**src/rtl/mux_n_reg.sv**
```systemverilog
// rtl/mux_n_reg.sv - N-channel W-bit registered mux with valid/ready handshakes
//
// Ports:
//   clk       rising-edge clock
//   rst       synchronous active-high reset
//   d         flattened channel data, channel i at d[i*WIDTH +: WIDTH]
//   d_valid   per-channel valid
//   d_ready   per-channel ready, at most one bit high (the granted channel)
//   mode      0 = fixed select (cur_sel), 1 = round-robin from rr_ptr
//   select    channel index loaded into cur_sel on sel_load
//   sel_load  single-cycle strobe loading select
//   q         registered output word
//   q_valid   q holds a valid word
//   q_ready   downstream accepts q
//   q_chan    source channel of the word in q
//   sel_err   sticky: an out-of-range select was loaded
module mux_n_reg #(
    parameter  int WIDTH    = 8,
    parameter  int CHANNELS = 4,
    localparam int SEL_W    = $clog2(CHANNELS)
) (
    input  logic                      clk,
    input  logic                      rst,
    input  logic [CHANNELS*WIDTH-1:0] d,
    input  logic [CHANNELS-1:0]       d_valid,
    output logic [CHANNELS-1:0]       d_ready,
    input  logic                      mode,
    input  logic [SEL_W-1:0]          select,
    input  logic                      sel_load,
    output logic [WIDTH-1:0]          q,
    output logic                      q_valid,
    input  logic                      q_ready,
    output logic [SEL_W-1:0]          q_chan,
    output logic                      sel_err
);

    logic [SEL_W-1:0] cur_sel;
    logic [SEL_W-1:0] rr_ptr;

    logic             open;
    logic             gnt_any;
    logic [SEL_W-1:0] gnt;
    logic [SEL_W-1:0] rr_gnt;
    logic [SEL_W-1:0] rr_idx;
    logic             rr_found;
    logic [SEL_W-1:0] rr_next;
    logic [WIDTH-1:0] gnt_data;
    logic             xfer;
    logic             sel_legal;

    // The output register can take a new word when empty or draining this cycle.
    assign open = !q_valid || q_ready;

    // A grant exists only when some channel is valid, in either mode.
    assign gnt_any = |d_valid;

    // Round-robin: first valid channel at or after rr_ptr, wrapping.
    always_comb begin
        rr_found = 1'b0;
        rr_gnt   = '0;
        rr_idx   = '0;
        for (int k = 0; k < CHANNELS; k++) begin
            rr_idx = SEL_W'((int'(rr_ptr) + k) % CHANNELS);
            if (!rr_found && d_valid[rr_idx]) begin
                rr_found = 1'b1;
                rr_gnt   = rr_idx;
            end
        end
    end

    assign gnt = mode ? rr_gnt : cur_sel;

    // Ready is also held low while in reset so nothing upstream sees a
    // handshake that the reset is about to discard.
    always_comb begin
        d_ready = '0;
        for (int i = 0; i < CHANNELS; i++) begin
            if (gnt_any && open && !rst && (gnt == SEL_W'(i)))
                d_ready[i] = 1'b1;
        end
    end

    always_comb begin
        gnt_data = '0;
        for (int i = 0; i < CHANNELS; i++) begin
            if (gnt == SEL_W'(i))
                gnt_data = d[i*WIDTH +: WIDTH];
        end
    end

    assign xfer = |(d_ready & d_valid);

    assign rr_next = (gnt == SEL_W'(CHANNELS - 1)) ? '0 : gnt + 1'b1;

    // Extra top bit keeps the compare meaningful when CHANNELS is a power of 2.
    assign sel_legal = {1'b0, select} < (SEL_W + 1)'(CHANNELS);

    always_ff @(posedge clk) begin
        if (rst) begin
            q       <= '0;
            q_valid <= 1'b0;
            q_chan  <= '0;
            sel_err <= 1'b0;
            cur_sel <= '0;
            rr_ptr  <= '0;
        end else begin
            if (xfer) begin
                q       <= gnt_data;
                q_chan  <= gnt;
                q_valid <= 1'b1;
                if (mode)
                    rr_ptr <= rr_next;
            end else if (q_ready) begin
                q_valid <= 1'b0;
            end

            // The grant above already used the old cur_sel this cycle.
            if (sel_load) begin
                if (sel_legal)
                    cur_sel <= select;
                else
                    sel_err <= 1'b1;
            end
        end
    end

endmodule

```
**config.mk**
```make
export PLATFORM = ihp-sg13g2
export DESIGN_NAME = mux_n_reg
export DESIGN_NICKNAME = d
export VERILOG_FILES = /design/src/rtl/mux_n_reg.sv
export SDC_FILE = /design/constraint.sdc
export NUM_CORES = 1
export LEC_CHECK = 0
export BUFFER_PORTS_ARGS = -buffer_cell sg13g2_buf_4
export CAP_MARGIN = 10
export CORE_MARGIN = 20
export CORE_UTILIZATION = 51
export DETAILED_ROUTE_END_ITERATION = 10
export PLACE_DENSITY = 0.84
export SETUP_SLACK_MARGIN = 0.15
export SLEW_MARGIN = 30
export SYNTH_ARGS = -nofsm -noshare
export SYNTH_HDL_FRONTEND = slang
export SYNTH_SLANG_ARGS = --single-unit
```
**constraint.sdc**
```tcl
create_clock -name clk -period 3.6 [get_ports clk]
set_input_delay 0.36 -clock clk [delete_from_list [all_inputs] [get_ports clk]]
set_output_delay 0.36 -clock clk [all_outputs]
set_load 0.1 [all_outputs]
```
==> results of run 1 <==
==> state kept, by name, summed over array words and instances (netlist names) <==
register / cells
rr_ptr: 2
cur_sel: 2
q: 8
q_chan: 2
q_valid: 1
==> area by class of cell <==
type                            count  area share, %
Clock buffer                        5           1.49
Tie cell                           16           3.81
Clock inverter                      1          0.179
Inverter                            5           1.13
Timing Repair Buffer               67           29.5
Multi-Input combinational cell     96           39.8
Sequential cell                    15           24.1
==> synth_stat cells, drive strengths merged, types with 3 or more instances <==
| cell type | count |
|---|---|
| buf | 9 |
| nand2b | 6 |
| nor3 | 3 |
| a21oi | 15 |
| nand2 | 7 |
| mux4 | 8 |
| inv | 5 |
| mux2 | 4 |
| o21ai | 12 |
| nor4 | 5 |
| nand3 | 13 |
| nor2b | 5 |
| dfrbpq | 15 |
| nor2 | 7 |
==> placed cells by master (no fill, tap or decap), types with 2 or more instances in the layout <==
cell	count
sg13g2_mux2_1	3
sg13g2_mux4_1	8
sg13g2_inv_1	4
sg13g2_a21o_1	2
sg13g2_buf_2	5
sg13g2_nand3_1	13
sg13g2_nand2b_1	6
sg13g2_nor4_2	2
sg13g2_a21oi_2	2
sg13g2_nand2_1	6
sg13g2_buf_1	10
sg13g2_nor2b_1	5
sg13g2_dfrbpq_1	15
sg13g2_o21ai_1	12
sg13g2_nor2_1	7
sg13g2_nor3_1	2
sg13g2_buf_4	57
sg13g2_a21oi_1	13
sg13g2_tiehi	15
sg13g2_and3_1	2
sg13g2_a221oi_1	2
sg13g2_nor4_1	3
==> routing by layer <==
metal / vias up / global-route usage [%]
Metal1: 626 / -
Metal5: - / 0
Metal3: 26 / 10.3
Metal2: 528 / 20.4
Metal4: 0 / 0
==> stage by stage <==
step	power [mW]	setup WS (ns)	hold slack, ns
finish	0.520	1.53	0.303
global route	0.539	1.41	0.332
CTS	0.520	1.52	0.310
detailed placement	0.454	1.54	0.296
global placement	0.449	1.63	0.290
floorplan	0.398	1.56	0.294
==> final timing paths <==
check / startpoint / end / slack [ns] / cells after the start
worst max-delay path: rr_ptr[1]$_SDFFE_PP0P_ / d_ready[1] / 1.53 / 6
worst min-delay path: q_chan[0]$_SDFFE_PP0P_ / q_chan[0]$_SDFFE_PP0P_ / 0.30 / 2
worst max register to register: rr_ptr[1]$_SDFFE_PP0P_ / q[1]$_SDFFE_PP0P_ / 1.74 / 9
worst min register to register: q_chan[0]$_SDFFE_PP0P_ / q_chan[0]$_SDFFE_PP0P_ / 0.30 / 2
==> critical path, cell delays in order (launching register included) <==
cell and delay (ns):
sg13g2_dfrbpq_1 0.25, sg13g2_nand2b_1 0.10, sg13g2_a221oi_1 0.10, sg13g2_nor4_2 0.56, sg13g2_nand2_2 0.21, sg13g2_nor2_1 0.11
sg13g2_buf_4 0.20
==> power by group <==
group | switching [mW] | internal (mW)
Sequential | 0.00772 | 0.246
Clock | 0.0404 | 0.0284
Combinational | 0.113 | 0.0846
Total | 0.161 | 0.359
==> kinds of logic (layout without fill, tap and decap cells) <==
kind of cell | count (synthesis) | in the layout | share of synthesized area, %
xor gates and xnor gates | 1 | 1 | 0.683
and+or+nand+nor | 51 | 51 | 23.4
other | 2 | 16 | 0.683
DFF | 15 | 15 | 34.6
muxes | 12 | 12 | 17.8
AOI/OAI and AO/OA | 32 | 32 | 15.1
buffers and inverters | 14 | 78 | 7.76
==> tab_implementation.tex, run 1 <==
\begin{tabular}{lr}
\hline
Metric & Value \\
\hline
\multicolumn{2}{l}{\textbf{Setup path}} \\
Peak fanout along the critical path & 8 \\
Data required, critical path & 3.24 ns \\
CP startpoint kind & flip-flop \\
Crit. End Element & output port \\
Critical path arrival & 1.71 ns \\
Type of the setup path with the least slack & flip-flop to output port \\
\multicolumn{2}{l}{\textbf{Floorplanning}} \\
Boundary pin count & 59 \\
Tap cells & 0 \\
Starting density of the core & 54.7\% \\
Die span in y & 105 um \\
Number of standard-cell rows in the floorplan & 16 \\
Die width & 105 um \\
Area of the core & 3890 um\^{}2 \\
Die area & 10900 um\^{}2 \\
\multicolumn{2}{l}{\textbf{Route}} \\
Highest signal layer in the routed design & Metal4 \\
Average detailed-routed wire length per instance & 27.3 um \\
Pre-Repair DR Iteration Count & 4 \\
Number of DRC violations after detailed routing & 0 \\
Initial DRC count & 113 \\
Final Routed Wirelength & 5600 um \\
DR vias & 1180 \\
Total length of routed Metal4 wires & 76 um \\
Mean number of vias per cell & 5.76 \\
Routed wire length on Metal3 & 2220 um \\
Detail Route Antenna Nets & 0 \\
Routed length on Metal2 & 3300 um \\
\multicolumn{2}{l}{\textbf{Yosys}} \\
Post-synthesis cell area & 2130 um\^{}2 \\
Mean area per synthesized cell & 16.7 um\^{}2 \\
Synth top area share & 34.6\% \\
Cell types occupying the most area after synthesis & sg13g2\_dfrbpq\_1 (35\%), sg13g2\_mux4\_1 (14\%), sg13g2\_a21oi\_1 (5.5\%) \\
Number of standard cells after synthesis & 127 \\
Largest area contributor in the netlist & sg13g2\_dfrbpq\_1 \\
Synth Warn \# & 1 \\
Ys flop type & sg13g2\_dfrbpq\_1 \\
Synthesized flop and latch total & 15 \\
Number of distinct library cell variants in the gate-level netlist after synthesis & 34 \\
Post-synthesis sequential area ratio & 34.6\% \\
\multicolumn{2}{l}{\textbf{STA}} \\
Final max-slew violation count & 0 \\
Tightest slew margin relative to the limit & 72.3\% \\
Final min period & 2.07 ns \\
Total negative slack for setup checks & 0 ns \\
Actual transition at the worst max-transition pin & 0.693 ns \\
Period utilization & 57.4\% \\
Max Clock Skew & 0.0105 ns \\
Final-report hold violation count & 0 \\
Unrepaired setup endpoints after global routing & no \\
Final setup violating endpoints & 0 \\
Fmax achieved & 484 MHz \\
Number of max-fanout violations in the final report & 0 \\
\multicolumn{2}{l}{\textbf{Clock tree}} \\
CTS H-tree depth & 2 \\
Post-cts gate resize count & 0 \\
Number of buffers created by CTS & 5 \\
Clock network latency to the later pin of the worst-skew pair & 0.18 ns \\
CTS tree & done \\
CTS root buffer & sg13g2\_buf\_2 \\
Number of setup buffers added after CTS & 0 \\
Clock tree buffer depth & 2 \\
Sinks on the clock net & 15 \\
Clock slew at reported path FFs & 0.05 ns \\
Post-CTS Hold Buffers & 0 \\
\multicolumn{2}{l}{\textbf{Place}} \\
Placed Cells & 199 \\
Number of buffer cells added on primary ports & 57 \\
Routability Congestion & 0.579 \\
Post-DP HPWL & 4820 um \\
Instance area at placement & 3000 um\^{}2 \\
\multicolumn{2}{l}{\textbf{Global routing}} \\
Number of antenna violations at the first check in global routing & 0 \\
Wire length of the first global-routing pass & 8610 um \\
Total grt overflow & 0 \\
Number of global-route vias before repair & 1238 \\
Largest net degree at the start of global routing & 9 \\
Combined global-route utilization of all metal layers & 7.33\% \\
\multicolumn{2}{l}{\textbf{Finish}} \\
Share of post-route cells with drive strength above 1 & 34.6\% \\
Final std cells w/o fill & 205 \\
Final antenna diode count & 0 \\
Fill cell instance count of the final layout & 173 \\
Fin nets & 249 \\
Multi-input gate area & 1210 um\^{}2 \\
Finished layout cell area & 3050 um\^{}2 \\
Reg area & 735 um\^{}2 \\
Signed area change from the synthesized netlist to the final layout & 43.3\% \\
Share of the core filled with cells & 78.4\% \\
\multicolumn{2}{l}{\textbf{Power and ir drop}} \\
Areal power density over the cells & 171 nW/um\^{}2 \\
Pleak & 76.7 nW \\
VDD IR-drop max & 1530 uV \\
\multicolumn{2}{l}{\textbf{Outcome}} \\
Outcome & completed \\
\multicolumn{2}{l}{\textbf{Run}} \\
MaxCap Viol Count & 0 \\
\multicolumn{2}{l}{\textbf{Worst hold path}} \\
Hold Path Class & flip-flop to flip-flop \\
\hline
\end{tabular}
Power figures use the tool's default switching activity.
==> inputs of run 2 (changes only) <==
Settings changed: CORE_UTILIZATION 51 to 44, PLACE_DENSITY 0.84 to 0.77.
Clock period 3.6 ns to 1.8 ns, I/O delays scaled along.
==> run 2 against run 1 <==
Net effect:
- routed wire length grew 1.1%
- utilization shrank 7.3 points
- clock skew shrank 0.0029 ns
- sequential share of layout area shrank 0.83 points
- design area grew 3.6%
- first-iteration DRC count shrank 37%
- count of clock-buffer cells in the layout is the same
- sequential power grew 99%
- final cell count grew 3.9%
- power grew 100%
- register-to-register slack lost 1.5 ns
- worst setup slack lost 1.3 ns
==> tab_implementation.tex, run 2 (synthesized netlist as in run 1, its figures left out) <==
\begin{tabular}{lr}
\hline
Metric & Value \\
\hline
\multicolumn{2}{l}{\textbf{Floorplanning}} \\
Area of the core & 4440 um\^{}2 (+14\%) \\
Die area & 12000 um\^{}2 (+9.7\%) \\
Tap cells & 0 (unchanged) \\
Starting density of the core & 47.9\% (-6.8 points) \\
Die span in y & 110 um (+4.7\%) \\
Boundary pin count & 59 (unchanged) \\
Die width & 110 um (+4.7\%) \\
Number of standard-cell rows in the floorplan & 17 (+1) \\
\multicolumn{2}{l}{\textbf{Clock tree}} \\
CTS tree & done \\
Clock network latency to the later pin of the worst-skew pair & 0.19 ns (about the same) \\
CTS root buffer & sg13g2\_buf\_2 \\
Post-CTS Hold Buffers & 0 (unchanged) \\
Clock tree buffer depth & 2 (unchanged) \\
CTS H-tree depth & 2 (unchanged) \\
Number of buffers created by CTS & 5 (unchanged) \\
Clock slew at reported path FFs & 0.05 ns (about the same) \\
Sinks on the clock net & 15 (unchanged) \\
\multicolumn{2}{l}{\textbf{Route}} \\
Average detailed-routed wire length per instance & 26.6 um (-2.7\%) \\
Initial DRC count & 71 (-37\%) \\
Pre-Repair DR Iteration Count & 4 (unchanged) \\
Final Routed Wirelength & 5660 um (+1.1\%) \\
Detail Route Antenna Nets & 0 (unchanged) \\
Mean number of vias per cell & 5.80 (+0.73\%) \\
Number of DRC violations after detailed routing & 0 (unchanged) \\
DR vias & 1235 (+4.7\%) \\
\multicolumn{2}{l}{\textbf{Outcome}} \\
Outcome & completed \\
\multicolumn{2}{l}{\textbf{Setup path}} \\
Peak fanout along the critical path & 8 (unchanged) \\
Peak per-stage delay on the critical path & 0.22 ns (-0.34 ns) \\
Data required, critical path & 1.62 ns (-1.62 ns) \\
Critical path, cell by cell & buf\_2, nand2b\_1, a221oi\_1, or4\_1, buf\_4, nand2\_2, nor2\_2, buf\_8 \\
CP startpoint kind & flip-flop \\
Crit. End Element & output port \\
Cell type of the slowest stage on the worst timing path & sg13g2\_a221oi\_1 \\
Type of the setup path with the least slack & flip-flop to output port \\
Critical path arrival & 1.38 ns (-0.33 ns) \\
\multicolumn{2}{l}{\textbf{Finish}} \\
Finished layout cell area & 3160 um\^{}2 (+3.6\%) \\
Final std cells w/o fill & 213 (+3.9\%) \\
Signed area change from the synthesized netlist to the final layout & 48.5\% \\
Number of flip-flops in the largest register & 8 (unchanged) \\
Most common cell after layout, fill and taps aside & sg13g2\_buf\_4 \\
Final antenna diode count & 0 (unchanged) \\
Share of post-route cells with drive strength above 1 & 37.6\% (+2.9 points) \\
Commonest cells after routing, fill and taps aside & sg13g2\_buf\_4 (57), sg13g2\_dfrbpq\_1 (15), sg13g2\_tiehi (15) \\
Register bank with the most flops & q \\
Fin nets & 257 (+3.2\%) \\
\multicolumn{2}{l}{\textbf{STA}} \\
Max Clock Skew & 0.00753 ns (-0.00295 ns) \\
Tightest slew margin relative to the limit & 88.3\% (+16 points) \\
Period utilization & 86.7\% \\
Number of max-fanout violations in the final report & 0 (unchanged) \\
Actual transition at the worst max-transition pin & 0.294 ns (-0.400 ns) \\
Final min period & 1.56 ns \\
Final setup violating endpoints & 0 (unchanged) \\
Fmax achieved & 641 MHz \\
Post-layout worst setup margin & 0.239 ns (-1.29 ns) \\
Total negative slack for setup checks & 0 ns (unchanged) \\
Unrepaired setup endpoints after global routing & no \\
Final-report hold violation count & 0 (unchanged) \\
Final max-slew violation count & 0 (unchanged) \\
\multicolumn{2}{l}{\textbf{Worst hold path}} \\
Hold Path Class & primary input to flip-flop \\
\multicolumn{2}{l}{\textbf{Place}} \\
Instance area at placement & 3000 um\^{}2 (+0.24\%) \\
Number of buffer cells added on primary ports & 57 (unchanged) \\
Routability Congestion & 0.610 (+5.4\%) \\
Post-DP HPWL & 4720 um (-2.0\%) \\
Placed Cells & 200 (+0.50\%) \\
Worst setup timing slack at the placement stage & 0.201 ns (-1.33 ns) \\
\multicolumn{2}{l}{\textbf{Global routing}} \\
Number of antenna violations at the first check in global routing & 0 (unchanged) \\
Total grt overflow & 0 (unchanged) \\
Wire length of the first global-routing pass & 8660 um (+0.58\%) \\
Number of global-route vias before repair & 1265 (+2.2\%) \\
Largest net degree at the start of global routing & 9 (unchanged) \\
Combined global-route utilization of all metal layers & 6.57\% (-0.76 points) \\
\multicolumn{2}{l}{\textbf{Power and ir drop}} \\
Pleak & 104 nW (+35\%) \\
VDD IR-drop max & 5370 uV (+250\%) \\
Areal power density over the cells & 337 nW/um\^{}2 (+97\%) \\
Post-layout power & 1.06 mW (+100\%) \\
\multicolumn{2}{l}{\textbf{Run}} \\
MaxCap Viol Count & 0 (unchanged) \\
\hline
\end{tabular}
## run 2: area by class of cell
type	count	area [um^2]
tie cells	16	116
flip-flops and latches	15	735
clock inverters	1	5.44
fillers	215	1280
inverters	5	34.5
clock buffers	5	45.4
multi-input cells	96	1220
repair buffers	75	996
## run 2: power by group
| part | total, mW | internal (mW) | switching [mW] |
|---|---|---|---|
| combinational | 0.418 | 0.185 | 0.233 |
| clock | 0.139 | 0.0566 | 0.0819 |
| sequential | 0.506 | 0.492 | 0.0136 |
## run 2: worst max-delay path: cells and delay by family (launching register included)
family                 cells  cell delay, ns
and+or+nand+nor            4            0.43
DFF                        1            0.18
AOI/OAI and AO/OA          1            0.22
buffers and inverters      3            0.36
## run 2: final timing paths
kind                     startpoint                 endpoint  slack [ns]  depth (start not counted)
min reg2reg  q_chan[0]$_SDFFE_PP0P_   q_chan[0]$_SDFFE_PP0P_        0.31                          2
min                       select[1]  cur_sel[1]$_SDFFE_PP0P_        0.16                          3
max          rr_ptr[1]$_SDFFE_PP0P_               d_ready[0]        0.24                          8
max reg2reg  rr_ptr[1]$_SDFFE_PP0P_        q[2]$_SDFFE_PP0P_        0.25                         10
## run 2: layer usage
metal / global-route usage (%) / up-vias / wire length [um]
Metal5: 0 / - / 0
Metal4: 0 / 0 / 139
Metal3: 9.82 / 27 / 2420
Metal2: 17.5 / 562 / 3100
Metal1: - / 646 / -
## run 2: repair_timing
item	4_1_cts	5_1_grt
gates resized for setup	5	7
hold endpoints to repair	0	0
endpoints found under the setup margin	2	9
setup buffers	1	6
gates cloned	0	0
pin swaps	2	3
## run 2: metrics by stage
stage                     utilization, %  hold WS (ns)
after floorplan                        -         0.233
after global placement              67.6         0.284
after detailed placement            67.6         0.300
after CTS                           69.5         0.157
after global routing                71.1         0.139
final                               71.1         0.160
